File: src/rtl/lcd1602_pkg.sv
// Shared definitions for the LCD1602 bus engines: read FSM states, RS encodings,
// busy-flag position and default bus timing (clocks at 50 MHz).
package lcd1602_pkg;

    typedef enum logic [2:0] {
        ST_IDLE    = 3'd0,
        ST_SETUP   = 3'd1,
        ST_EN_HI   = 3'd2,
        ST_HOLD    = 3'd3,
        ST_RECOVER = 3'd4
    } lcd_rd_state_e;

    localparam logic RS_CMD  = 1'b0;
    localparam logic RS_DATA = 1'b1;
    localparam int   BF_BIT  = 7;

    localparam int unsigned LCD_SETUP_CYC   = 32'd3;
    localparam int unsigned LCD_EN_HIGH_CYC = 32'd25;
    localparam int unsigned LCD_HOLD_CYC    = 32'd2;
    localparam int unsigned LCD_EN_LOW_CYC  = 32'd25;
    localparam int unsigned LCD_POLL_MAX    = 32'd4096;

    function automatic int unsigned max4(input int unsigned a, input int unsigned b,
                                         input int unsigned c, input int unsigned d);
        int unsigned m;
        m = a;
        if (b > m) m = b; else m = m;
        if (c > m) m = c; else m = m;
        if (d > m) m = d; else m = m;
        return m;
    endfunction

endpackage

File: src/rtl/lcd1602_bus_reader_timer.sv
// Loadable phase down-counter: load N-1 on phase entry, expired_o marks the
// phase's last clock. Holds at zero instead of wrapping.
module lcd_phase_timer #(
    parameter int unsigned W = 6
) (
    input  logic         clk_i,
    input  logic         rst_i,
    input  logic         load_i,
    input  logic [W-1:0] load_val_i,
    output logic         expired_o
);

    logic [W-1:0] count_q;

    // Phase count register
    always_ff @(posedge clk_i or posedge rst_i) begin
        if (rst_i) begin
            count_q <= '0;
        end else if (load_i) begin
            count_q <= load_val_i;
        end else if (count_q != '0) begin
            count_q <= count_q - W'(1);
        end else begin
            count_q <= count_q;
        end
    end

    assign expired_o = (count_q == '0);

endmodule

File: src/rtl/lcd1602_bus_reader.sv
// HD44780 read-cycle engine: timed status/data reads with optional busy polling.
// Define LCD_READ_4BIT_EN for 4-bit bus mode (two nibble cycles per byte).
module lcd1602_bus_reader
    import lcd1602_pkg::*;
#(
    parameter int unsigned SETUP_CYC   = LCD_SETUP_CYC,
    parameter int unsigned EN_HIGH_CYC = LCD_EN_HIGH_CYC,
    parameter int unsigned HOLD_CYC    = LCD_HOLD_CYC,
    parameter int unsigned EN_LOW_CYC  = LCD_EN_LOW_CYC,
    parameter int unsigned POLL_MAX    = LCD_POLL_MAX
) (
    input  logic       clk,
    input  logic       reset,
    input  logic       req,
    input  logic       req_rs,
    input  logic       req_poll,
    output logic       ready,
    output logic       done,
    output logic [7:0] rdata,
    output logic       busy_flag,
    output logic [6:0] addr_cnt,
    output logic       timeout,
    output logic       lcd_rs,
    output logic       lcd_rw,
    output logic       lcd_en,
    input  logic [7:0] lcd_dat_i
);

    localparam int unsigned PH_W = $clog2(max4(SETUP_CYC, EN_HIGH_CYC, HOLD_CYC, EN_LOW_CYC)) + 1;
    localparam int unsigned PC_W = $clog2(POLL_MAX + 1);

    localparam logic [PH_W-1:0] LD_SETUP   = PH_W'(SETUP_CYC - 1);
    localparam logic [PH_W-1:0] LD_EN_HI   = PH_W'(EN_HIGH_CYC - 1);
    localparam logic [PH_W-1:0] LD_HOLD    = PH_W'(HOLD_CYC - 1);
    localparam logic [PH_W-1:0] LD_RECOVER = PH_W'(EN_LOW_CYC - 1);

    if (SETUP_CYC == 0 || EN_HIGH_CYC == 0 || HOLD_CYC == 0 ||
        EN_LOW_CYC == 0 || POLL_MAX == 0) begin : g_param_err
        $error("lcd1602_bus_reader: timing parameters and POLL_MAX must be nonzero");
    end

    lcd_rd_state_e   state_q, state_d;
    logic            rs_q, rs_d;
    logic            poll_q, poll_d;
    logic [PC_W-1:0] poll_cnt_q, poll_cnt_d;
    logic [7:0]      rdata_q, rdata_d;
    logic            busy_flag_q, busy_flag_d;
    logic [6:0]      addr_cnt_q, addr_cnt_d;
    logic            timeout_q, timeout_d;
    logic            done_q, done_d;
    logic            ready_q, ready_d;
    logic            lcd_rs_q, lcd_rs_d;
    logic            lcd_rw_q, lcd_rw_d;
    logic            lcd_en_q, lcd_en_d;
`ifdef LCD_READ_4BIT_EN
    logic            nib_q, nib_d;
    logic [3:0]      hi_nib_q, hi_nib_d;
`endif

    logic            load_s;
    logic [PH_W-1:0] load_val_s;
    logic            expired_s;
    logic            cap_s;
    logic [7:0]      byte_s;
    logic            finish_s;
    logic            more_s;

    lcd_phase_timer #(.W(PH_W)) u_timer (
        .clk_i      (clk),
        .rst_i      (reset),
        .load_i     (load_s),
        .load_val_i (load_val_s),
        .expired_o  (expired_s)
    );

    assign more_s = ((32'(poll_cnt_q) + 32'd1) < POLL_MAX);

    // Next-state, capture and poll decision logic
    always_comb begin
        state_d     = state_q;
        rs_d        = rs_q;
        poll_d      = poll_q;
        poll_cnt_d  = poll_cnt_q;
        rdata_d     = rdata_q;
        busy_flag_d = busy_flag_q;
        addr_cnt_d  = addr_cnt_q;
        timeout_d   = timeout_q;
        done_d      = 1'b0;
        load_s      = 1'b0;
        load_val_s  = '0;
        cap_s       = 1'b0;
        byte_s      = 8'h00;
        finish_s    = 1'b0;
`ifdef LCD_READ_4BIT_EN
        nib_d       = nib_q;
        hi_nib_d    = hi_nib_q;
`endif
        case (state_q)
            ST_IDLE: begin
                if (req) begin
                    state_d    = ST_SETUP;
                    rs_d       = req_rs;
                    poll_d     = req_poll & ~req_rs;
                    poll_cnt_d = '0;
                    timeout_d  = 1'b0;
                    load_s     = 1'b1;
                    load_val_s = LD_SETUP;
`ifdef LCD_READ_4BIT_EN
                    nib_d      = 1'b0;
`endif
                end else begin
                    state_d = ST_IDLE;
                end
            end
            ST_SETUP: begin
                if (expired_s) begin
                    state_d    = ST_EN_HI;
                    load_s     = 1'b1;
                    load_val_s = LD_EN_HI;
                end else begin
                    state_d = ST_SETUP;
                end
            end
            ST_EN_HI: begin
                if (expired_s) begin
                    state_d    = ST_HOLD;
                    load_s     = 1'b1;
                    load_val_s = LD_HOLD;
`ifdef LCD_READ_4BIT_EN
                    if (!nib_q) begin
                        hi_nib_d = lcd_dat_i[7:4];
                    end else begin
                        byte_s = {hi_nib_q, lcd_dat_i[7:4]};
                        cap_s  = 1'b1;
                    end
`else
                    byte_s = lcd_dat_i;
                    cap_s  = 1'b1;
`endif
                end else begin
                    state_d = ST_EN_HI;
                end
            end
            ST_HOLD: begin
                if (expired_s) begin
                    state_d    = ST_RECOVER;
                    load_s     = 1'b1;
                    load_val_s = LD_RECOVER;
                end else begin
                    state_d = ST_HOLD;
                end
            end
            ST_RECOVER: begin
                if (expired_s) begin
`ifdef LCD_READ_4BIT_EN
                    if (!nib_q) begin
                        nib_d      = 1'b1;
                        state_d    = ST_SETUP;
                        load_s     = 1'b1;
                        load_val_s = LD_SETUP;
                    end else begin
                        nib_d    = 1'b0;
                        finish_s = 1'b1;
                    end
`else
                    finish_s = 1'b1;
`endif
                end else begin
                    state_d = ST_RECOVER;
                end
            end
            default: begin
                state_d = ST_IDLE;
            end
        endcase

        // Status reads also refresh the busy flag and address counter
        if (cap_s) begin
            rdata_d = byte_s;
            if (rs_q == RS_CMD) begin
                busy_flag_d = byte_s[BF_BIT];
                addr_cnt_d  = byte_s[BF_BIT-1:0];
            end else begin
                busy_flag_d = busy_flag_q;
            end
        end else begin
            rdata_d = rdata_q;
        end

        if (finish_s) begin
            if (poll_q && busy_flag_q && more_s) begin
                poll_cnt_d = poll_cnt_q + PC_W'(1);
                state_d    = ST_SETUP;
                load_s     = 1'b1;
                load_val_s = LD_SETUP;
            end else begin
                done_d    = 1'b1;
                timeout_d = poll_q & busy_flag_q;
                state_d   = ST_IDLE;
            end
        end else begin
            done_d = 1'b0;
        end

        ready_d  = (state_d == ST_IDLE);
        lcd_en_d = (state_d == ST_EN_HI);
        lcd_rw_d = (state_d == ST_SETUP) || (state_d == ST_EN_HI) || (state_d == ST_HOLD);
        lcd_rs_d = rs_d;
    end

    // State and output registers
    always_ff @(posedge clk or posedge reset) begin
        if (reset) begin
            state_q     <= ST_IDLE;
            rs_q        <= 1'b0;
            poll_q      <= 1'b0;
            poll_cnt_q  <= '0;
            rdata_q     <= 8'h00;
            busy_flag_q <= 1'b0;
            addr_cnt_q  <= 7'h00;
            timeout_q   <= 1'b0;
            done_q      <= 1'b0;
            ready_q     <= 1'b1;
            lcd_rs_q    <= 1'b0;
            lcd_rw_q    <= 1'b0;
            lcd_en_q    <= 1'b0;
`ifdef LCD_READ_4BIT_EN
            nib_q       <= 1'b0;
            hi_nib_q    <= 4'h0;
`endif
        end else begin
            state_q     <= state_d;
            rs_q        <= rs_d;
            poll_q      <= poll_d;
            poll_cnt_q  <= poll_cnt_d;
            rdata_q     <= rdata_d;
            busy_flag_q <= busy_flag_d;
            addr_cnt_q  <= addr_cnt_d;
            timeout_q   <= timeout_d;
            done_q      <= done_d;
            ready_q     <= ready_d;
            lcd_rs_q    <= lcd_rs_d;
            lcd_rw_q    <= lcd_rw_d;
            lcd_en_q    <= lcd_en_d;
`ifdef LCD_READ_4BIT_EN
            nib_q       <= nib_d;
            hi_nib_q    <= hi_nib_d;
`endif
        end
    end

    assign ready     = ready_q;
    assign done      = done_q;
    assign rdata     = rdata_q;
    assign busy_flag = busy_flag_q;
    assign addr_cnt  = addr_cnt_q;
    assign timeout   = timeout_q;
    assign lcd_rs    = lcd_rs_q;
    assign lcd_rw    = lcd_rw_q;
    assign lcd_en    = lcd_en_q;

endmodule

File: config.mk
export PLATFORM = ihp-sg13g2
export DESIGN_NAME = lcd1602_bus_reader
export DESIGN_NICKNAME = d
export VERILOG_FILES = /design/src/rtl/lcd1602_pkg.sv /design/src/rtl/lcd1602_bus_reader_timer.sv /design/src/rtl/lcd1602_bus_reader.sv
export SDC_FILE = /design/constraint.sdc
export NUM_CORES = 1
export LEC_CHECK = 0
export ABC_CLOCK_PERIOD_IN_PS = 1700
export BUFFER_PORTS_ARGS = -buffer_cell sg13g2_buf_2
export CORE_UTILIZATION = 56
export DETAILED_ROUTE_END_ITERATION = 6
export PLACE_DENSITY = 0.81
export SLEW_MARGIN = 20
export SYNTH_ARGS = -nofsm -noshare
export SYNTH_HDL_FRONTEND = slang
export SYNTH_SLANG_ARGS = --single-unit
File: constraint.sdc
create_clock -name clk -period 1.7 [get_ports clk]
set_input_delay 0.51 -clock clk [delete_from_list [all_inputs] [get_ports clk]]
set_output_delay 0.51 -clock clk [all_outputs]
set_load 0.03 [all_outputs]
# After elaboration in Yosys (flattened, before gate mapping)
# Index checks and enable logic that the tools add are counted.
# totals
reg_bits	45
in_bits	13
output_inout_bits	22
word_cells	78
# op_classes
add_sub_neg	3
magnitude_cmp	1
n_eq_ne	7
mux	37
bitwise	4
n_reduce_logical	13
# ops
operator	count
13-bit two-way mux	4
6-bit two-way mux	4
1-bit two-way mux	18
8-bit two-way mux	2
3-bit case mux with 5 select lines	1
5-bit case mux with 3 select lines	1
13-bit by 1-bit adder with 14-bit output, second input constant	1
14-bit by 13-bit less-than comparator with 1-bit output, second input constant	1
13-bit by 1-bit adder with 13-bit output, second input constant	1
3-bit by 2-bit equality test with 1-bit output, second input constant	4
3-bit two-way mux	3
3-bit by 1-bit equality test with 1-bit output, second input constant	2
3-bit logical NOT	2
6-bit logical NOT	1
6-bit nonzero test	1
6-bit by 1-bit subtractor with 6-bit output, second input constant	1
5-bit two-way mux	1
2-bit two-way mux	2
2-bit AND reduction	2
3-bit equality test, second input constant	1
3-bit OR reduction	1
1-bit bitwise AND	2
1-bit logical AND	2
1-bit logical OR	2
other kinds (4)	5

# Logic depth before layout (Yosys ltp)
# Gate-level depths: netlist of run 1.
# logic_depth
word_depth	8
depth_mapped	7
mapped_depth_nobuf	5

# Hierarchy
# From an unflattened synthesis of run 1, not the netlist that was laid out.
# hier_totals
hier_cells	209
area_unflattened_um2	4056.9
# by_module_without_submodules
mod	instances	cells_per_inst	area_each_um2	seq_area_each_um2
lcd1602_bus_reader	1	175	3449.1	1910.6
lcd_phase_timer	1	34	607.8	293.9

# Worst setup path before layout of run 1
# Ideal clock, no wire load.
# synth_timing
path_type	register -> register
start	reg u_timer.count_q[0]
end	reg poll_cnt_q[7]
setup_ps	122
t_arrival_ps	1164
required_time_ps	1578
path_slack_ps	414
path_stages_with_launch	7
n_path_buf	1
period_less_slack_ps	1286
path_cell_list	dfrbpq_1 nor4_2 nand4_1 or4_1 buf_2 nor3_1 mux2_1
# synth_between
elab_chain_len	4
# synth_lines
element	line	text
from (decl)	lcd1602_bus_reader_timer.sv:13	logic [W-1:0] count_q;
from (signal assigned)	lcd1602_bus_reader_timer.sv:20	count_q <= load_val_i;
from (signal assigned)	lcd1602_bus_reader_timer.sv:22	count_q <= count_q - W'(1);
from (signal assigned)	lcd1602_bus_reader_timer.sv:24	count_q <= count_q;
6-bit logical NOT	lcd1602_bus_reader_timer.sv:28	assign expired_o = (count_q == '0);
1-bit two-way mux	lcd1602_bus_reader.sv:154	if (expired_s) begin
1-bit two-way mux	lcd1602_bus_reader.sv:98	case (state_q)
13-bit two-way mux	lcd1602_bus_reader.sv:190	if (finish_s) begin
via poll_cnt_d[7]	lcd1602_bus_reader.sv:45	logic [PC_W-1:0] poll_cnt_q, poll_cnt_d;
to (signal assigned)	lcd1602_bus_reader.sv:235	poll_cnt_q <= poll_cnt_d;
to (decl)	lcd1602_bus_reader.sv:45	
# The timed path passes the listed nets, and every way through them passes these cells.
# A chain may end at the register's enable or synchronous reset.

# Final worst setup path of run 1
# layout_timing
start	reg u_timer.count_q[0]
end	reg poll_cnt_q[9]
# The elaborated chain is that of the path after synthesis.

==> results of run 1 <==
## sequential cells by signal, indices dropped and copies added (netlist names)
register,count
addr_cnt,7
busy_flag,1
done,1
lcd_en,1
lcd_rs,1
lcd_rw,1
poll_cnt_q,13
poll_q,1
rdata,8
ready,1
state_q,3
timeout,1
u_timer.count_q,6
## cell usage in the layout, fill, tap and decap left out, types with 2 or more instances in the layout
master    synthesis  routed
a21o_1            2       2
a21oi_1           7       7
and2_1            4       4
buf_1             4      15
buf_2             1      38
buf_4             2       9
dfrbpq_1         45      45
inv_1            12      15
mux2_1           20      20
nand2_1          13      13
nand2b_1          5       5
nand3_1          11      11
nand3b_1          5       5
nand4_1           5       5
nor2_1           11      11
nor3_1            8       8
o21ai_1          20      20
or2_1             5       5
or3_1             4       4
xor2_1            2       2
## power by group through the flow
stage	registers (mW)	clock network, mW	logic [mW]
after floorplan	2.17	0	0.409
after global placement	2.07	0	0.720
after detailed placement	2.09	0	0.743
after CTS	2.07	0.436	0.746
after global routing	2.10	0.472	0.816
final	2.07	0.425	0.743
## layer usage
metal / vias up / global-route usage / part of all wire
Metal5: - / 0 / 0
Metal4: 0 / 0 / 0.040
Metal3: 54 / 0.0987 / 0.42
Metal2: 744 / 0.184 / 0.54
Metal1: 824 / - / -
## kinds of logic after synthesis
logic type	count (synthesis)
AOI/OAI and AO/OA	30
and+or+nand+nor	77
xor gates and xnor gates	3
buffers and inverters	20
DFF	45
muxes	20
## how the worst max path moves through the flow
| stage | to | cells past startpoint | from |
|---|---|---|---|
| final | poll_cnt_q[9] | 5 | u_timer.count_q[0] |
| after global routing | poll_cnt_q[10] | 6 | u_timer.count_q[0] |
| after CTS | poll_cnt_q[10] | 6 | u_timer.count_q[0] |
| after detailed placement | poll_cnt_q[10] | 6 | u_timer.count_q[0] |
| after global placement | rdata[3] | 5 | u_timer.count_q[0] |
| after floorplan | addr_cnt[0] | 1 | reset |
## cell type report
type	count	area, um^2	area share
Sequential cell	45	2200	0.514
Clock buffer	9	131	0.0304
Inverter	12	65.3	0.0152
Clock inverter	3	16.3	0.00381
Multi-Input combinational cell	130	1420	0.331
Timing Repair Buffer	53	454	0.106
## worst max-delay path, cell delays in order (launching register included)
cell	delay, ns
dfrbpq_1	0.23
nor4_2	0.32
and2_1	0.26
nand4_1	0.29
or3_1	0.20
a21oi_1	0.07
==> results.json, run 1 <==
{
  "yosys-top-cells-area": "dfrbpq_1 (58%), mux2_1 (9.6%), o21ai_1 (4.8%)",
  "vias": 1622,
  "synth_seq_cells": 45,
  "pwr-share-seq": 0.639,
  "holdPathStages": 1,
  "tap_cells": 0,
  "die_h_um": 117,
  "worstPathArrival_ns": 1.61,
  "worstSetupPathType": "flop to flop",
  "fin_skew_ns": 0.00802,
  "synth_comb_area_leader": "simple AND/OR/NAND/NOR gates",
  "drc": 0,
  "fin_ws_ns": 0.199,
  "grt_max_degree": 9,
  "dr_wl_metal3_um": 2670,
  "dp.cells": 240,
  "status": "complete, no violations",
  "post_cts.repair.setup_buffers": 0,
  "cts_root_buffer": "buf_4",
  "synth_area_per_cell_um2": 19.4,
  "drive_above_1_share": 0.198,
  "place_area_mm2": 0.00414,
  "grt_pass1_vias": 1647,
  "synth_common_cells": "dfrbpq_1 (45), mux2_1 (20), o21ai_1 (20)",
  "cts.repair.resized": 0,
  "p_sw_mw": 0.822,
  "worstMarginPinSlew_ns": 0.318,
  "wl_metal4_um": 252,
  "synth_compound_area_frac": 0.0744,
  "start_util": 0.584,
  "fill_cells": 316,
  "die-area_mm2": 0.0137,
  "fmax_mhz": 666,
  "worst_setup_path_start_kind": "flop",
  "place.gp.congestion": 0.487,
  "stdcell_count": 252,
  "numClockSinks": 45,
  "synth_cell_types": 29,
  "worst-path-max-fanout": 8,
  "final_antenna_net_count": 0,
  "dp_hpwl_um": 4880,
  "wl_metal2_um": 3410,
  "max-vdd-ir-drop_v": 0.00501,
  "yosys.area.top_type": "dfrbpq_1",
  "htree_levels": 3,
  "fin_util": 0.662,
  "io_pins": 35,
  "grt.overflow.total": 0,
  "cts_buffer_depth": 2,
  "synth_top_area_frac": 0.583,
  "synth.most_common_cell": "dfrbpq_1",
  "finalMaxSlewViolations": 0,
  "min_to": "poll_cnt_q[12]",
  "setup-violations-final": 0,
  "drv_cap": 0,
  "setup_tns_ns": 0,
  "dp_slack_ns": 0.234,
  "io_buffers": 34,
  "synth_xor_area_frac": 0.0115,
  "finalPower_mw": 3.24,
  "synth_nets": 208,
  "swShare": 0.254,
  "die_w_um": 117,
  "finalInstanceArea_mm2": 0.00429,
  "synthFlopType": "dfrbpq_1",
  "std_cell_rows": 21,
  "ctsHoldBuffers": 0,
  "first_pass_iters": 4,
  "internal_power_mw": 2.42,
  "grt_util_all_layers": 0.0678,
  "drt_iter0_drc": 151,
  "required_ns": 1.81,
  "clk_latency_ns": 0.23,
  "ys_seq_area_frac": 0.583,
  "hold_path_class": "flop to flop",
  "holdWs_ns": 0.286,
  "min_period_ns": 1.50,
  "pwr-share-comb": 0.229,
  "rsz0062_at_grt": "false",
  "critPathCaptureType": "flop",
  "core_area_mm2": 0.00648,
  "relSlewSlack": 0.873,
  "yosys_warnings": 1,
  "worstHoldStart": "poll_cnt_q[12]",
  "worstRegToRegCells": 5,
  "antenna_found_initial": 0,
  "diodes": 0,
  "cts_tree": "done",
  "drv_fanout": 0,
  "finalCritPeriodShare": 0.883,
  "reg2reg_from": "u_timer.count_q[0]",
  "p_leak_nw": 160,
  "syn_to_final_growth_pct": 13.5,
  "r2r_slack_ns": 0.20,
  "via_per_inst": 6.44,
  "nets": 264,
  "r2r_end": "poll_cnt_q[9]",
  "final_hold_viol_count": 0,
  "p_per_area_mw_per_mm2": 755,
  "numCtsBuffers": 9,
  "syn_area_mm2": 0.00378,
  "routed_wl_um": 6330,
  "clock_power_share": 0.131,
  "syn_inst": 195,
  "synth_mux_area_frac": 0.0960,
  "routedWlPerCell_um": 25.1,
  "grt_pass1_wl_um": 10300,
  "synth-simple-area-share": 0.194,
  "path_clk_slew_ns": 0.05
}
Power figures use the tool's default switching activity.
==> run 2, diff against run 1 <==
Settings changed: ABC_CLOCK_PERIOD_IN_PS 1700 to 1600, CORE_UTILIZATION 56 to 50, PLACE_DENSITY 0.81 to 0.74.
Clock period 1.7 ns to 1.6 ns, I/O delays scaled along.
==> run 2 against run 1 <==
Final cell count rose by 1.6%. Utilization decreased by 5.9 points. Non-clock buffer count grew 4. Wire length is 3.7% lower. Clock-buffer cell count unchanged. Maximum frequency rose by 15%. Clock skew is 0.0020 ns lower. Sequential power grew 6%. Sequential cell count unchanged. Critical path type unchanged. Largest cell class unchanged. Largest power group unchanged.
==> results.json, run 2 (synthesis gave the netlist of run 1 again) <==
{
  "drt_iter0_drc": 62,
  "crit_slowest_cell": "dfrbpq_1",
  "grt_pass1_vias": 1529,
  "crit_family": "simple AND/OR/NAND/NOR gates",
  "diodes": 0,
  "fmax_mhz": 763,
  "grt.overflow.total": 0,
  "die_h_um": 122,
  "cts_buffer_depth": 2,
  "grt_pass1_wl_um": 9680,
  "setup-violations-final": 0,
  "largest_reg_flops": 13,
  "numCtsBuffers": 9,
  "max_stage_delay_ns": 0.23,
  "tap_cells": 0,
  "worst-path-max-fanout": 7,
  "first_pass_iters": 4,
  "worstSetupPathType": "flop to flop",
  "stdcell_count": 256,
  "worstMarginPinSlew_ns": 0.307,
  "status": "complete, no violations",
  "worst_setup_path_start_kind": "flop",
  "drc": 0,
  "drv_fanout": 0,
  "grt_util_all_layers": 0.0602,
  "dp_hpwl_um": 4740,
  "max-vdd-ir-drop_v": 0.00441,
  "fin_skew_ns": 0.00603,
  "cts_root_buffer": "buf_4",
  "crit_chain": "nor4_2 > nand4_1 > or4_1 > buf_1 > or3_1 > a21oi_1",
  "final_common_cell": "dfrbpq_1",
  "clk_latency_ns": 0.23,
  "hold_path_class": "flop to flop",
  "routedWlPerCell_um": 23.8,
  "relSlewSlack": 0.877,
  "mostFrequentLayoutCells": "dfrbpq_1 (45), buf_2 (37), mux2_1 (20), o21ai_1 (20), buf_1 (19)",
  "nets": 268,
  "setup_tns_ns": 0,
  "fin_ws_ns": 0.289,
  "worstPathArrival_ns": 1.41,
  "finalCritPeriodShare": 0.819,
  "io_buffers": 34,
  "final_hold_viol_count": 0,
  "die_w_um": 122,
  "start_util": 0.526,
  "htree_levels": 3,
  "required_ns": 1.70,
  "finalMaxSlewViolations": 0,
  "cts_tree": "done",
  "drive_above_1_share": 0.195,
  "p_per_area_mw_per_mm2": 790,
  "place.gp.congestion": 0.446,
  "routed_wl_um": 6100,
  "min_period_ns": 1.31,
  "path_clk_slew_ns": 0.05,
  "via_per_inst": 6.04,
  "std_cell_rows": 22,
  "critPathCaptureType": "flop",
  "vias": 1546,
  "post_cts.repair.setup_buffers": 0,
  "core_area_mm2": 0.00719,
  "p_leak_nw": 201,
  "dp.cells": 244,
  "die-area_mm2": 0.0149,
  "r2r_slack_ns": 0.29,
  "ctsHoldBuffers": 0,
  "grt_max_degree": 9,
  "final_antenna_net_count": 0,
  "rsz0062_at_grt": "false",
  "regMostFlops": "poll_cnt_q",
  "io_pins": 35,
  "dp_slack_ns": 0.311,
  "numClockSinks": 45,
  "drv_cap": 0,
  "syn_to_final_growth_pct": 14.6,
  "cp_num_buf_inv": 1,
  "cts.repair.resized": 0,
  "antenna_found_initial": 0,
  "finalPower_mw": 3.42
}
[run 2: cell type report]
| class | count | area [um^2] |
|---|---|---|
| Fill cell | 368 | 2850 |
| Sequential cell | 45 | 2200 |
| Timing Repair Buffer | 57 | 497 |
| Clock buffer | 9 | 131 |
| Inverter | 12 | 65.3 |
| Multi-Input combinational cell | 130 | 1420 |
| Clock inverter | 3 | 16.3 |
[run 2: path summary, 6_finish.rpt]
check / startpoint / to / cells after the start
worst max register to register: u_timer.count_q[0] / poll_cnt_q[5] / 6
worst min register to register: poll_cnt_q[12] / poll_cnt_q[12] / 1
min in group asynchronous: reset / rdata[0] / 2
max in group asynchronous: reset / u_timer.count_q[5] / 4
worst max-delay path: u_timer.count_q[0] / poll_cnt_q[5] / 6
worst min-delay path: poll_cnt_q[12] / poll_cnt_q[12] / 1
[run 2: routing by layer]
metal   up-vias  wire [um]  global-route usage
Metal1      835          -                   -
Metal2      690       3510               0.161
Metal3       21       2490              0.0887
Metal4        0         92                   0
Metal5        -          0                   0
[run 2: worst register-to-register path, stage delays in order (launching register included)]
cell and delay, ns:
dfrbpq_1 0.23, nor4_2 0.22, nand4_1 0.15, or4_1 0.22
buf_1 0.15, or3_1 0.15, a21oi_1 0.07
[run 2: metrics by stage]
stage	hold WS (ns)	util	cell area (um^2)
floorplan	0.252	-	3780
global placement	0.261	0.583	4190
detailed placement	0.263	0.583	4190
CTS	0.277	0.603	4330
global route	0.290	0.603	4330
finish	0.273	0.603	4330
[run 2: report_power, final]
group | switching (mW) | total, mW | internal (mW)
clock | 0.237 | 0.449 | 0.212
combinational | 0.442 | 0.789 | 0.346
sequential | 0.171 | 2.19 | 2.02
==> run 3, diff against run 2 <==
Settings changed: ABC_AREA set to 1, ABC_CLOCK_PERIOD_IN_PS 1600 to 1300.
Clock period 1.6 ns to 1.3 ns, I/O delays scaled along.
==> run 3 against run 2 <==
The flow now finishes with violations (negative setup slack). Clock skew increased by 0.00061 ns. Cell area rose by 7.6%. Via count increased by 9.1%. Wire length grew 7.1%. Largest power group unchanged.
==> results.json, run 3 <==
{
  "core_area_mm2": 0.00699,
  "drt_iter0_drc": 83,
  "nets": 322,
  "cts_buffer_depth": 2,
  "worst_setup_path_start_kind": "flop",
  "yosys_warnings": 1,
  "synth_cell_types": 20,
  "std_cell_rows": 22,
  "yosys-top-cells-area": "dfrbpq_1 (61%), nand2_1 (6.5%), inv_1 (5.8%)",
  "worstRegToRegCells": 10,
  "worstMarginPinSlew_ns": 0.203,
  "min_period_ns": 1.37,
  "synth_top_area_frac": 0.615,
  "grt.overflow.total": 0,
  "finalMaxSlewViolations": 0,
  "p_per_area_mw_per_mm2": 908,
  "pwr-share-comb": 0.280,
  "start_util": 0.513,
  "syn_inst": 216,
  "cp-endpoint": "poll_cnt_q[8]",
  "io_pins": 35,
  "hold_path_class": "flop to flop",
  "regMostFlops": "poll_cnt_q",
  "die_h_um": 120,
  "final_antenna_net_count": 0,
  "setup-violations-final": 10,
  "finalPower_mw": 4.23,
  "drv_cap": 0,
  "max_stage_delay_ns": 0.19,
  "fin_ws_ns": -0.0711,
  "pwr-share-seq": 0.588,
  "synth.most_common_cell": "dfrbpq_1",
  "relSlewSlack": 0.919,
  "largest_reg_flops": 13,
  "swShare": 0.273,
  "worstPathArrival_ns": 1.48,
  "mostFrequentLayoutCells": "buf_2 (43), dfrbpq_1 (42), inv_1 (35), buf_1 (35), nand2_1 (26)",
  "grt_max_degree": 9,
  "numCtsBuffers": 9,
  "numClockSinks": 45,
  "via_per_inst": 5.44,
  "clock_power_share": 0.132,
  "tap_cells": 0,
  "status": "finished, violations left",
  "final_hold_viol_count": 0,
  "p_sw_mw": 1.15,
  "die_w_um": 120,
  "p_leak_nw": 176,
  "max-vdd-ir-drop_v": 0.00635,
  "diodes": 0,
  "ys_seq_area_frac": 0.615,
  "grt_pass1_wl_um": 9890,
  "dp_hpwl_um": 4560,
  "r2r_slack_ns": -0.07,
  "synth_area_per_cell_um2": 16.6,
  "crit_chain": "nor2_2 > nand4_1 > buf_1 > nor3_2 > nand4_1 > nor3_2 > inv_2 > nor2_2 > nand4_1 > nand2_1",
  "die-area_mm2": 0.0143,
  "drv_fanout": 0,
  "cts_tree": "done",
  "drive_above_1_share": 0.323,
  "routed_wl_um": 6540,
  "htree_levels": 3,
  "worst-path-max-fanout": 4,
  "reg2reg_from": "u_timer.count_q[1]",
  "cts_root_buffer": "buf_4",
  "vias": 1686,
  "drc": 0,
  "stdcell_count": 310,
  "synth_nets": 229,
  "syn_area_mm2": 0.00359,
  "first_pass_iters": 4,
  "required_ns": 1.41,
  "fin_skew_ns": 0.00663,
  "critPathCaptureType": "flop",
  "cp-startpoint": "u_timer.count_q[1]",
  "multi_input_area_mm2": 0.00125,
  "path_clk_slew_ns": 0.04,
  "worstSetupPathType": "flop to flop",
  "seqCellArea_mm2": 0.00221,
  "grt_pass1_vias": 1685,
  "finalCritPeriodShare": 1.05,
  "fmax_mhz": 729,
  "synth_seq_cells": 45,
  "synth_common_cells": "dfrbpq_1 (45), inv_1 (38), nand2_1 (32)",
  "syn_to_final_growth_pct": 30.1,
  "cp_common_cell": "nand4_1",
  "routedWlPerCell_um": 21.1,
  "io_buffers": 34,
  "r2r_end": "poll_cnt_q[8]",
  "yosys.area.top_type": "dfrbpq_1",
  "clk_latency_ns": 0.23,
  "antenna_found_initial": 0,
  "rsz0062_at_grt": "true",
  "final_common_cell": "buf_2",
  "dp.cells": 279,
  "synthFlopType": "dfrbpq_1",
  "violations": "negative setup slack",
  "internal_power_mw": 3.08,
  "fill_cells": 343,
  "grt_util_all_layers": 0.0622,
  "crit_slowest_cell": "dfrbpq_2",
  "place.gp.congestion": 0.506,
  "ctsHoldBuffers": 0
}
-- run 3: repair_timing --
action                                  4_1_cts  5_1_grt
endpoints found under the setup margin       14       35
endpoints found under the hold margin         0        0
setup buffers                                 6       17
gates resized for setup                       5       43
pin swaps                                     3       11
-- run 3: stage by stage --
| step | area [um^2] | TNS, ns | hold slack (ns) | utilization | worst slack [ns] |
|---|---|---|---|---|---|
| 2_1_floorplan | 3590 | -0.306 | 0.258 | - | -0.0340 |
| 3_3_place_gp | 4150 | 0 | 0.275 | 0.594 | 0.00396 |
| 3_5_place_dp | 4150 | -0.202 | 0.271 | 0.594 | -0.0370 |
| 4_1_cts | 4360 | -0.0390 | 0.284 | 0.625 | -0.0215 |
| 5_1_grt | 4660 | -2.78 | 0.297 | 0.668 | -0.179 |
| 6_report | 4660 | -0.317 | 0.287 | 0.668 | -0.0711 |
-- run 3: critical path: cells and delay by family (launching register included) --
| family | cells | cell delay [ns] |
|---|---|---|
| buffers and inverters | 2 | 0.18 |
| and+or+nand+nor | 8 | 0.89 |
| DFF | 1 | 0.19 |
-- run 3: power groups by stage --
stage | Combinational [mW] | Clock, mW | Sequential (mW)
floorplan | 0.473 | 0 | 2.69
global placement | 1.04 | 0 | 2.49
detailed placement | 1.08 | 0 | 2.49
CTS | 1.10 | 0.572 | 2.47
global route | 1.31 | 0.623 | 2.51
finish | 1.19 | 0.558 | 2.49
-- run 3: layout make-up --
type / instances / area share
clock buffers: 9 / 0.0280
clock inverters: 3 / 0.00350
inverters: 39 / 0.0482
multi-input cells: 129 / 0.268
flip-flops and latches: 45 / 0.474
repair buffers: 85 / 0.178
-- run 3: cells by family after synthesis --
| family | after synthesis | synth area share |
|---|---|---|
| compound gates | 39 | 0.101 |
| xor+xnor | 2 | 0.00810 |
| buf+inv | 42 | 0.0678 |
| flops | 45 | 0.615 |
| simple gates | 88 | 0.209 |
-- run 3: worst min path at each step --
stage	start	endpoint	slack, ns	depth (start not counted)
2_1_floorplan	poll_cnt_q[12]	poll_cnt_q[12]	0.26	1
3_3_place_gp	poll_cnt_q[12]	poll_cnt_q[12]	0.27	1
3_5_place_dp	poll_cnt_q[12]	poll_cnt_q[12]	0.27	1
4_1_cts	poll_cnt_q[12]	poll_cnt_q[12]	0.28	1
5_1_grt	addr_cnt[4]	addr_cnt[4]	0.30	2
6_report	poll_cnt_q[12]	poll_cnt_q[12]	0.29	1
-- run 3: routing by layer --
layer / GRT usage / vias to the layer above / wire length, um
Metal5: 0 / - / 0
Metal2: 0.159 / 754 / 3800
Metal4: 0 / 0 / 88
Metal3: 0.0968 / 23 / 2650
Metal1: - / 909 / -
